===== src/rtl/vga_timing_pkg.sv =====
// Purpose: shared 640x480@60 timing constants and the vertical-region type for the sync decode stage.
// Latency: n/a (constants, types and a pure helper function only).
// Backpressure: n/a.
package vga_timing_pkg;

   // Default geometry, in pixels (horizontal) and lines (vertical)
   localparam int DEF_H_ACTIVE = 640;
   localparam int DEF_H_FRONT  = 16;
   localparam int DEF_H_SYNC   = 96;
   localparam int DEF_H_BACK   = 48;
   localparam int DEF_V_ACTIVE = 480;
   localparam int DEF_V_FRONT  = 10;
   localparam int DEF_V_SYNC   = 2;
   localparam int DEF_V_BACK   = 33;

   // Derived totals and sync windows (sync asserted for START <= count < END)
   localparam int DEF_H_TOTAL       = DEF_H_ACTIVE + DEF_H_FRONT + DEF_H_SYNC + DEF_H_BACK;
   localparam int DEF_V_TOTAL       = DEF_V_ACTIVE + DEF_V_FRONT + DEF_V_SYNC + DEF_V_BACK;
   localparam int DEF_HSYNC_START   = DEF_H_ACTIVE + DEF_H_FRONT;
   localparam int DEF_HSYNC_END     = DEF_HSYNC_START + DEF_H_SYNC;
   localparam int DEF_VSYNC_START   = DEF_V_ACTIVE + DEF_V_FRONT;
   localparam int DEF_VSYNC_END     = DEF_VSYNC_START + DEF_V_SYNC;

   // Vertical region of the current line; order matches the legal sequence
   typedef enum logic [1:0] {
      V_ACT  = 2'd0,
      V_FP   = 2'd1,
      V_SYNC = 2'd2,
      V_BP   = 2'd3
   } v_region_t;

   // Region that legally follows r in a well-formed count sequence
   function automatic v_region_t next_region(input v_region_t r);
      v_region_t n;
      case (r)
         V_ACT:   n = V_FP;
         V_FP:    n = V_SYNC;
         V_SYNC:  n = V_BP;
         default: n = V_ACT;
      endcase
      return n;
   endfunction

endpackage


===== src/rtl/vga_v_region_tracker.sv =====
// Purpose: tracks the vertical region from the incoming counts and flags illegal count sequences (sticky).
// Latency: 1 cycle, state and error are registered on the edge that samples the counts.
// Backpressure: none, a new count pair is consumed every cycle.
module vga_v_region_tracker
   import vga_timing_pkg::*;
#(
   parameter int ACT_LINES  = DEF_V_ACTIVE,
   parameter int FP_LINES   = DEF_V_FRONT,
   parameter int SYNC_LINES = DEF_V_SYNC
) (
   input  logic       pixel_clk,
   input  logic       reset_n,
   input  logic [9:0] h_count,
   input  logic [9:0] v_count,
   input  logic       count_ok,
   output v_region_t  v_state,
   output logic       timing_error
);

   // First line of each non-active region; lines from BP_FIRST up to the total are back porch
   localparam logic [9:0] FP_FIRST   = 10'(ACT_LINES);
   localparam logic [9:0] SYNC_FIRST = 10'(ACT_LINES + FP_LINES);
   localparam logic [9:0] BP_FIRST   = 10'(ACT_LINES + FP_LINES + SYNC_LINES);

   v_region_t decoded;
   v_region_t v_next;
   logic      line_edge;
   logic      err_set;

   // Region is only re-evaluated at the start of a line, and never on an out-of-range pair
   assign line_edge = count_ok && (h_count == 10'd0);

   // Region implied by the raw vertical count
   always_comb begin
      decoded = V_BP;
      if (v_count < FP_FIRST)
         decoded = V_ACT;
      else if (v_count < SYNC_FIRST)
         decoded = V_FP;
      else if (v_count < BP_FIRST)
         decoded = V_SYNC;
   end

   // State register
   always_ff @(posedge pixel_clk or negedge reset_n) begin
      if (!reset_n)
         v_state <= V_ACT;
      else
         v_state <= v_next;
   end

   // Next state: a legal advance and an illegal jump both load the decoded region (resync)
   always_comb begin
      v_next = v_state;
      if (line_edge && (decoded != v_state))
         v_next = decoded;
   end

   // Error decode: out-of-range counts, or a line-start region that is neither current nor successor
   always_comb begin
      err_set = 1'b0;
      if (!count_ok)
         err_set = 1'b1;
      else if (line_edge && (decoded != v_state) && (decoded != next_region(v_state)))
         err_set = 1'b1;
   end

   // Sticky error flag, cleared only by reset
   always_ff @(posedge pixel_clk or negedge reset_n) begin
      if (!reset_n)
         timing_error <= 1'b0;
      else if (err_set)
         timing_error <= 1'b1;
   end

endmodule


===== src/rtl/vga_sync_generator.sv =====
// Purpose: decodes raw h/v counts into registered sync pulses, display qualifier, coordinates, strobes and frame count.
// Latency: exactly 1 cycle for every output, so sync, display_on and coordinates stay aligned.
// Backpressure: none, a new count pair is accepted every cycle.
module vga_sync_generator
   import vga_timing_pkg::*;
#(
   parameter int   H_ACTIVE = DEF_H_ACTIVE,
   parameter int   H_FRONT  = DEF_H_FRONT,
   parameter int   H_SYNC   = DEF_H_SYNC,
   parameter int   H_BACK   = DEF_H_BACK,
   parameter int   V_ACTIVE = DEF_V_ACTIVE,
   parameter int   V_FRONT  = DEF_V_FRONT,
   parameter int   V_SYNC   = DEF_V_SYNC,
   parameter int   V_BACK   = DEF_V_BACK,
   parameter logic SYNC_POL = 1'b0
) (
   input  logic       pixel_clk,
   input  logic       reset_n,
   input  logic [9:0] h_count,
   input  logic [9:0] v_count,
   output logic       hsync,
   output logic       vsync,
   output logic       display_on,
   output logic [9:0] pixel_x,
   output logic [9:0] pixel_y,
   output logic       line_start,
   output logic       frame_start,
   output logic [5:0] frame_count,
   output logic       timing_error
);

   // Totals and windows as 32-bit constant sums, narrowed to the 10-bit compare width
   localparam int H_TOTAL = H_ACTIVE + H_FRONT + H_SYNC + H_BACK;
   localparam int V_TOTAL = V_ACTIVE + V_FRONT + V_SYNC + V_BACK;

   localparam logic [9:0] H_TOTAL_C  = 10'(H_TOTAL);
   localparam logic [9:0] V_TOTAL_C  = 10'(V_TOTAL);
   localparam logic [9:0] H_ACT_C    = 10'(H_ACTIVE);
   localparam logic [9:0] V_ACT_C    = 10'(V_ACTIVE);
   localparam logic [9:0] HS_START_C = 10'(H_ACTIVE + H_FRONT);
   localparam logic [9:0] HS_END_C   = 10'(H_ACTIVE + H_FRONT + H_SYNC);
   localparam logic [9:0] VS_START_C = 10'(V_ACTIVE + V_FRONT);
   localparam logic [9:0] VS_END_C   = 10'(V_ACTIVE + V_FRONT + V_SYNC);

   logic count_ok;
   logic hs_win;
   logic vs_win;
   logic visible;
   logic line_hit;
   logic frame_hit;

   // Input decode; an out-of-range pair suppresses every qualifier for that cycle
   assign count_ok  = (h_count < H_TOTAL_C) && (v_count < V_TOTAL_C);
   assign hs_win    = count_ok && (h_count >= HS_START_C) && (h_count < HS_END_C);
   assign vs_win    = count_ok && (v_count >= VS_START_C) && (v_count < VS_END_C);
   assign visible   = count_ok && (h_count < H_ACT_C) && (v_count < V_ACT_C);
   assign line_hit  = count_ok && (h_count == 10'd0);
   assign frame_hit = line_hit && (v_count == 10'd0);

   // Output registers, all updated on the edge that samples the counts
   always_ff @(posedge pixel_clk or negedge reset_n) begin
      if (!reset_n) begin
         hsync       <= ~SYNC_POL;
         vsync       <= ~SYNC_POL;
         display_on  <= 1'b0;
         pixel_x     <= 10'd0;
         pixel_y     <= 10'd0;
         line_start  <= 1'b0;
         frame_start <= 1'b0;
      end else begin
         hsync       <= hs_win ? SYNC_POL : ~SYNC_POL;
         vsync       <= vs_win ? SYNC_POL : ~SYNC_POL;
         display_on  <= visible;
         pixel_x     <= visible ? h_count : 10'd0;
         pixel_y     <= visible ? v_count : 10'd0;
         line_start  <= line_hit;
         frame_start <= frame_hit;
      end
   end

   // Frame counter advances on the same edge that registers frame_start high; wraps 63 -> 0
   always_ff @(posedge pixel_clk or negedge reset_n) begin
      if (!reset_n)
         frame_count <= 6'd0;
      else if (frame_hit)
         frame_count <= frame_count + 6'd1;
   end

   vga_v_region_tracker #(
      .ACT_LINES  (V_ACTIVE),
      .FP_LINES   (V_FRONT),
      .SYNC_LINES (V_SYNC)
   ) u_tracker (
      .pixel_clk    (pixel_clk),
      .reset_n      (reset_n),
      .h_count      (h_count),
      .v_count      (v_count),
      .count_ok     (count_ok),
      .v_state      (),
      .timing_error (timing_error)
   );

endmodule


===== config.mk =====
export PLATFORM = ihp-sg13g2
export DESIGN_NAME = vga_sync_generator
export DESIGN_NICKNAME = d
export VERILOG_FILES = /design/src/rtl/vga_timing_pkg.sv /design/src/rtl/vga_v_region_tracker.sv /design/src/rtl/vga_sync_generator.sv
export SDC_FILE = /design/constraint.sdc
export NUM_CORES = 1
export LEC_CHECK = 0
export ABC_AREA = 1
export ABC_CLOCK_PERIOD_IN_PS = 1840
export BUFFER_PORTS_ARGS = -buffer_cell sg13g2_buf_4
export CAP_MARGIN = 20
export CORE_MARGIN = 20
export CORE_UTILIZATION = 35
export CTS_BUF_LIST = sg13g2_buf_16
export DETAILED_ROUTE_END_ITERATION = 7
export HOLD_SLACK_MARGIN = 0.12
export PLACE_DENSITY = 0.61
export REMOVE_ABC_BUFFERS = 1
export SYNTH_ARGS = -nofsm -noshare
export SYNTH_HDL_FRONTEND = slang
export SYNTH_SLANG_ARGS = --single-unit

===== constraint.sdc =====
create_clock -name pixel_clk -period 1.84 [get_ports pixel_clk]
set_clock_uncertainty 0.1 [all_clocks]
set_input_delay 0.552 -clock pixel_clk [delete_from_list [all_inputs] [get_ports pixel_clk]]
set_output_delay 0.552 -clock pixel_clk [all_outputs]
set_load 0.01 [all_outputs]

======== After elaboration in Yosys (flattened, before gate mapping) ========
Index checks and enable logic that the tools add are counted.
storage, ports and cells
  flip-flop bits (word level) ............. 34
  input port bits ......................... 22
  output and inout bits ................... 32
operators by class
  $add $sub $neg .......................... 1
  $lt $le $gt $ge ......................... 9
  equality and inequality tests ........... 4
  mux-type cells .......................... 11
  reductions and logical operators ........ 14
operators by type and width
  kind                                                                    count
  10-bit < comparator, second input constant                              4
  10-bit by 9-bit < comparator with 1-bit output, second input constant   3
  10-bit zero test                                                        2
  10-bit 2-to-1 mux                                                       2
  1-bit logical AND                                                       11
  10-bit >= comparator, second input constant                             1
  10-bit by 9-bit >= comparator with 1-bit output, second input constant  1
  6-bit by 1-bit adder with 6-bit output, second input constant           1
  2-bit 2-to-1 mux                                                        3
  2-bit one-hot mux with 3 select lines                                   1
  1-bit 2-to-1 mux                                                        5
  2-bit inequality test                                                   2
  2-bit by 1-bit equality test with 1-bit output, second input constant   1
  2-bit equality test, second input constant                              1
  2-bit zero test                                                         1

======== Depth between registers and ports, before layout ========
Gate-level depths: netlist of the first run.
  depth after elaboration ................. 9
  mapped depth ............................ 11

======== Hierarchy ========
Synthesis of the first run repeated with hierarchy kept, for this count alone.
second synthesis, totals
  cells, all modules ...................... 190
  area, all modules ....................... 2928.4 µm²
by module, submodules not included
  module                times used  cells an instance  area an instance (µm²)
  vga_sync_generator    1           141                2380.5
  vga_v_region_tracker  1           49                 547.9

======== Worst setup path before layout of the first run ========
Ideal clock, no wire load.
  kind .................................... input -> register
  start point ............................. input v_count[4]
  end point ............................... register frame_count[3]
  setup time .............................. 0.117 ns
  data arrival time ....................... 1.245 ns
  data required time ...................... 1.623 ns
  slack ................................... 0.378 ns
  stages on the path ...................... 11
  buffers on the path ..................... 0
  path through ............................ inv_4 nand3_1 nor2_2 o21ai_1 nand2_2 nand3_1 inv_2 nand2_2 inv_4 nand2_1 nand2_1
between the ends
  word-level cells in the longest chain between the ends .. 4
ends and longest elaborated chain
  element               RTL line                  source
  start, declared       vga_sync_generator.sv:20  input logic [9:0] v_count,
  10-bit < comparator   vga_sync_generator.sv:53  assign count_ok = (h_count < H_TOTAL_C) && (v_count < V_TOTAL_C);
  1-bit logical AND     vga_sync_generator.sv:53
  1-bit logical AND     vga_sync_generator.sv:57  assign line_hit = count_ok && (h_count == 10'd0);
  via line_hit          vga_sync_generator.sv:49  logic line_hit;
  1-bit logical AND     vga_sync_generator.sv:58  assign frame_hit = line_hit && (v_count == 10'd0);
  via frame_hit         vga_sync_generator.sv:50  logic frame_hit;
  end signal, assigned  vga_sync_generator.sv:86  frame_count <= frame_count + 6'd1;
  end, declared         vga_sync_generator.sv:28  output logic [5:0] frame_count,
The timed path passes the listed nets, and every way through them passes these cells.
A chain may end at the register's enable or synchronous reset.

======== Worst setup path in the final report of the first run ========
Ends and elaborated chain as after synthesis.

==> results of run 1 <==
[metal layers]
layer   vias to the layer above  global-route usage (%)  share of wire (%)  wire length [µm]
Metal5                        -                       0                  0                 0
Metal1                      665                       -                  -                 -
Metal3                        4                    6.91                 42              2110
Metal2                      453                    12.4                 58              2950
Metal4                        0                       0               0.35                18
[power groups by stage]
stage | clock, µW | sequential (µW) | combinational, µW
2_1_floorplan | 0 | 1010 | 31.5
3_3_place_gp | 0 | 1010 | 113
3_5_place_dp | 0 | 1010 | 113
4_1_cts | 990 | 1000 | 113
5_1_grt | 1020 | 1000 | 123
6_report | 976 | 1000 | 111
[final cells by class]
class                           count  area, µm²  share of cell area, %
Sequential cell                    33       1620                   41.4
Multi-Input combinational cell    101        855                   21.9
Timing Repair Buffer               59        807                   20.7
Clock buffer                        9        408                   10.5
Inverter                           27        172                   4.41
Clock inverter                      7       38.1                  0.976
Tie cell                            1       7.26                  0.186
[flip-flops by register name, summed over array words and instances, names as in the netlist]
name and cells:
frame_start 1, pixel_y 9, display_on 1, vsync 1, line_start 1, u_tracker.v_state 2
u_tracker.timing_error 1, hsync 1, pixel_x 10, frame_count 6
[cells by family after synthesis]
kind of cell           after synthesis
other                                1
AND/OR/NAND/NOR                     90
flip-flops                          33
XOR/XNOR                             6
AO/OA/AOI/OAI                        4
multiplexers                         1
buffers and inverters               29
[layout by cell type, fill, tap and decap left out]
cell	instances
buf_4	52
a21oi_1	1
nand2b_1	1
nor2_1	26
buf_2	1
nand2_1	40
inv_2	2
inv_4	4
nor4_1	1
nand3_1	9
xnor2_1	4
buf_1	6
nor2b_1	3
buf_16	9
o21ai_1	3
inv_1	28
nand4_1	3
nor2_2	2
xor2_1	2
tielo	1
nor3_1	3
mux2_2	1
dfrbpq_1	33
nand2_2	2
[worst max path at each step]
stage / cells past startpoint / end / slack, ns
finish: 12 / frame_count[3] / 0.31
global route: 12 / frame_count[4] / 0.18
CTS: 12 / frame_count[3] / 0.30
detailed placement: 12 / frame_count[3] / 0.14
global placement: 12 / frame_count[5] / 0.17
floorplan: 11 / frame_count[3] / 0.38
[per-stage QoR]
step	hold WS [ns]	util, %	area, µm²
after floorplan	0.178	-	2650
after global placement	0.208	47.9	3460
after detailed placement	0.199	47.9	3460
after CTS	0.213	54.0	3900
after global routing	0.236	54.0	3900
final	0.209	54.0	3900
[critical path, delay by kind of cell]
kind | cells | cell delay [ns]
buffers and inverters | 4 | 0.23
AOI/OAI and AO/OA | 1 | 0.07
and+or+nand+nor | 7 | 0.61
[cell usage after synthesis, drive strengths merged, types with 2 or more instances]
cell and n:
nand3 9, xor2 2, o21ai 3, xnor2 4, nor2b 3, buf 2, nor3 3, nor2 28
inv 27, nand2 42, nand4 3, dfrbpq 33
==> results.md, run 1 <==
* Outcome: finished, final reports clean
* Slowest stage delay, CP at 0.18 ns
* CTS tree: built
* Final wirelength at 5.08 mm
* First-pass GRT wire length at around 8.0 mm
* Simple-Gate Fraction of Synth Area at 26.7%
* Pwr Density at ~530 mW/mm²
* Max-Cap Viols at 0
* Pre-CTS WS at 0.142 ns
* Final Wtd Congestion at 0.482
* Iter 0 DRT Violations at 36
* Dominant cell type by area after synthesis: dfrbpq_1
* Sequential power share at 47.9%
* Rows at 22
* Final setup fails at 0
* Gr ovfl total at 0
* All-layer global routing usage at under 10%
* Worst reg-to-reg path cell count at 6
* Post-synthesis sequential area ratio at just over 60%
* Post-CTS sizing at 0
* CP Max Fanout at 7
* CTS max path bufs at 2
* Vias post-DR at 1122
* Fill cells at 407
* HPWL Detailed at 4.22 mm
* Post-synth top area share at 60.6%
* CTS Root Cell: buf_16
* Fin nets at 254
* DRC viols at 0
* Die W at 127 µm
* Leak pwr at 0.238 µW
* Postcts setup bufs at 0
* Fin cells at roughly 240
* Peak supply drop at 0.00273 V
* Overall power at 2090 µW
* Drt via density at 4.73
* Final ANT Viol Nets at 0
* Syn avg cell area at 16.3 µm²
* Worst Setup Path Type: primary input to register
* Post-layout minimum cycle time at 1.53 ns
* Core area at just over 0.007 mm²
* TAP cells at 0
* FMAX at 655 MHz
* IO Pins at 54
* WP data arrival at 1.47 ns
* Largest family of logic cells by synthesized area: simple AND/OR/NAND/NOR gates
* Compound-Gate Fraction of Synth Area at 1.36%
* Clk pwr share at a little under half
* Fraction of layout cells with a size suffix above 1 at 30.8%
* Die ar. at 0.0162 mm²
* Initial antenna violation count at 0
* Placed cells at 221
* Reg-to-reg endpoint: frame_count[5]
* Largest net degree at the start of global routing at 9
* Comb pwr share at 5.3%
* Post-synthesis mux area share at 0.748%
* Vias in the first global route at 1227
* Routed len/inst at about 21 µm
* Num CTS Buffers at 9
* Worst Path Required at 1.78 ns
* Yosys reg bits at 33
* Slew Limit Fails at 0
* YS warnings at 1
* Final setup margin at 0.312 ns
* Clk Latency, worst-skew pair at 0.16 ns
* Sw frac at 15.1%
* Crit. End Element: register
* Number of diodes at 0
* Mapped Area at 0.00267 mm²
* Setup tns final at 0 ns
* Die height at 127 µm
* Num Clock Sinks at 33
* Fin. Hold Viols at 0
* CP Launch Point: v_count[4]
* H-tree Lvls at 3
* Largest cells by area after synthesis: dfrbpq_1 (61%), nand2_1 (11%), nor2_1 (7.1%)
* Clock-pin slew on the worst setup and hold paths at 0.02 ns
* Critical path cell sequence: buf_4 > inv_4 > nand3_1 > nor2_2 > o21ai_1 > nand2_2 > nand3_1 > inv_2 > nand2_2 > inv_4 > nand2_1 > nand2_1
* Post-synthesis cell type count at 22
* Slew margin rel. at 91.2%
* Syn Inst Count at 164
* PortBufs at 52
* Max-fanout violation count at 0
* Crit share post-route at 83.0%
* Sw power at 315 µW
* Worst Hold Launch: u_tracker.v_state[0]
* R2r startpoint: frame_count[0]
* Worst-Margin Slew at 0.221 ns
* R2R Setup Slk at between 0.8 and 0.9 ns
* Crit-path slowest cell: nand3_1
* Dominant synthesized flop cell: dfrbpq_1
* Initial core utilization at a little under two fifths
* Xor/xnor share of the synthesized area at 3.27%
* RSZ-0062 raised after global routing: no
* Layout area overhead at 46.4%
* Worst Hold Endpoint: u_tracker.v_state[0]
* Hold depth at 2
* Min-delay worst type: register to register
* Internal at 1770 µW
* Crit start category: primary input
* First drt pass iteration count at 4
* Hold-fix buffers at CTS at 0
(Power assumes the default switching activity.)
==> inputs of run 2 (changes only) <==
--- a/config.mk
+++ b/config.mk
@@ -6,7 +6,7 @@
 export NUM_CORES = 1
 export LEC_CHECK = 0
 export ABC_AREA = 1
-export ABC_CLOCK_PERIOD_IN_PS = 1840
+export ABC_CLOCK_PERIOD_IN_PS = 1450
 export BUFFER_PORTS_ARGS = -buffer_cell sg13g2_buf_4
 export CAP_MARGIN = 20
 export CORE_MARGIN = 20
==> constraint.sdc (replaced) <==
create_clock -name pixel_clk -period 1.45 [get_ports pixel_clk]
set_clock_uncertainty 0.1 [all_clocks]
set_input_delay 0.435 -clock pixel_clk [delete_from_list [all_inputs] [get_ports pixel_clk]]
set_output_delay 0.435 -clock pixel_clk [all_outputs]
set_load 0.01 [all_outputs]
==> run 2 against run 1 <==
Die area did not move. Routed wire length up 0.87%. Count of clock-buffer cells in the layout stayed put. Utilization increased by 1.2 points. Critical path depth decreased by 2. Via count grew 3.7%. Final cell count grew 3.4%. Sequential cell count did not move. Sequential share of layout area shrank 0.92 points. Non-clock buffer count grew 8. Cell area is 2.3% higher. Power increased by 27%. Largest cell class unchanged. Highest routed layer unchanged.
==> results.md, run 2 (synthesis results as in run 1) <==
* Initial core utilization at 36.9% (unchanged)
* Die ar. at 0.0162 mm² (unchanged)
* Worst path top cell family by delay: simple AND/OR/NAND/NOR gates
* WHS at 0.201 ns (-0.00741 ns)
* Outcome: finished, final reports clean
* Vias in the first global route at 1258 (+2.5%)
* Post-CTS sizing at 0 (unchanged)
* Rows at 22 (unchanged)
* Crit-path slowest cell: nand3_1
* Post-layout minimum cycle time at roughly 1.3 ns
* Largest net degree at the start of global routing at 9 (unchanged)
* Die height at 127 µm (unchanged)
* TAP cells at 0 (unchanged)
* Iter 0 DRT Violations at 35 (-2.8%)
* Fraction of layout cells with a size suffix above 1 at 30.2% (-0.60 points)
* Max FFs per register at 10 (unchanged)
* Core area at 0.00722 mm² (unchanged)
* Peak supply drop at 0.00471 V (+73%)
* Num Clock Sinks at 33 (unchanged)
* Commonest cells after routing, fill and taps aside: buf_4 (52), nand2_1 (40), dfrbpq_1 (33), inv_1 (28), nor2_1 (26)
* Clk Latency, worst-skew pair at 0.16 ns (about the same)
* H-tree Lvls at 3 (unchanged)
* Pwr Density at 665 mW/mm² (+24%)
* Min-delay worst type: register to register
* DRC viols at 0 (unchanged)
* Hold-fix buffers at CTS at 0 (unchanged)
* Critical path buffer and inverter count at 3 (-1)
* Most flops, register: pixel_x
* Fin nets at 262 (+3.1%)
* CTS Root Cell: buf_16
* Final wirelength at 5.13 mm (+0.87%)
* Final ANT Viol Nets at 0 (unchanged)
* All-layer global routing usage at 4.63% (-0.032 points)
* Slew Limit Fails at 0 (unchanged)
* Num CTS Buffers at 9 (unchanged)
* Worst Setup Path Type: primary input to register
* First drt pass iteration count at 4 (unchanged)
* Commonest non-fill, non-tap cell in the layout: buf_4
* Slew margin rel. at 91.4% (+0.18 points)
* Layout area overhead at 49.7%
* Slowest stage delay, CP at 0.15 ns (-0.03 ns)
* Vias post-DR at 1163 (+3.7%)
* Overall power at 2660 µW (+27%)
* Crit. End Element: register
* Clock-pin slew on the worst setup and hold paths at 0.02 ns (about the same)
* Fin cells at 245 (+3.4%)
* Worst-Margin Slew at 0.216 ns (-0.00458 ns)
* Placed cells at 229 (+3.6%)
* PortBufs at 52 (unchanged)
* Crit share post-route at roughly 90%
* Gr ovfl total at 0 (unchanged)
* CTS max path bufs at 2 (unchanged)
* Postcts setup bufs at 0 (unchanged)
* FMAX at 764 MHz
* Max-Cap Viols at 0 (unchanged)
* Crit start category: primary input
* Final setup fails at 0 (unchanged)
* Fin. Hold Viols at 0 (unchanged)
* Routed len/inst at 20.9 µm (-2.4%)
* HPWL Detailed at 4.29 mm (+1.8%)
* Setup tns final at 0 ns (unchanged)
* IO Pins at 54 (unchanged)
* Max-fanout violation count at 0 (unchanged)
* Largest registers: pixel_x (10), pixel_y (9), frame_count (6)
* Final Wtd Congestion at 0.486 (+0.79%)
* RSZ-0062 raised after global routing: no
* Initial antenna violation count at 0 (unchanged)
* WP data arrival at 1.25 ns (-0.22 ns)
* CP Max Fanout at 7 (unchanged)
* Leak pwr at 0.232 µW (-2.5%)
* CTS tree: built
* Drt via density at 4.75 (+0.27%)
* Critical path cell sequence: buf_4 > nor2_1 > nand4_1 > nor2_1 > nand3_1 > inv_2 > nand2_2 > inv_4 > nand2_1 > nand2_1
* First-pass GRT wire length at 7.93 mm (-0.36%)
* Number of diodes at 0 (unchanged)
* Worst Path Required at 1.39 ns (-0.39 ns)
* Die W at 127 µm (unchanged)
## run 2: worst paths after layout
kind | startpoint | to | slack, ns | depth (start not counted)
hold / removal | u_tracker.v_state[0] | u_tracker.v_state[0] | 0.20 | 2
setup reg to reg | frame_count[0] | frame_count[5] | 0.48 | 6
hold reg to reg | u_tracker.v_state[0] | u_tracker.v_state[0] | 0.20 | 2
max in group asynchronous | reset_n | pixel_y[8] | 0.58 | 2
setup / recovery | h_count[7] | frame_count[3] | 0.14 | 10
min in group asynchronous | reset_n | pixel_x[8] | 0.39 | 1
## run 2: layer usage
| metal | routed length, µm | global-route usage, % | up-vias |
|---|---|---|---|
| Metal3 | 2080 | 6.62 | 4 |
| Metal1 | - | - | 679 |
| Metal2 | 3040 | 12.7 | 480 |
| Metal4 | 7 | 0 | 0 |
| Metal5 | 0 | 0 | - |
## run 2: cell type report
cell class                      count  area (µm²)
Fill cell                         413        3230
Sequential cell                    33        1620
Timing Repair Buffer               67         896
Multi-Input combinational cell    101         855
Clock buffer                        9         408
Inverter                           27         172
Clock inverter                      7        38.1
Tie cell                            1        7.26
## run 2: per-stage QoR
stage          worst slack, ns  instance area (µm²)  util [%]
2_1_floorplan            0.105                 2650         -
3_3_place_gp          0.000271                 3550      49.1
3_5_place_dp           -0.0148                 3550      49.1
4_1_cts                  0.152                 3990      55.3
5_1_grt                0.00840                 3990      55.3
6_report                 0.141                 3990      55.3
## run 2: tightest hold or removal path: stages (launching register included)
cell	delay [ns]
dfrbpq_1	0.18
nand2_1	0.04
o21ai_1	0.04
## run 2: report_power, final
part | switching (µW) | internal (µW)
clock network | 323 | 914
registers | 5.82 | 1260
logic | 70.8 | 79.1
total | 400 | 2260
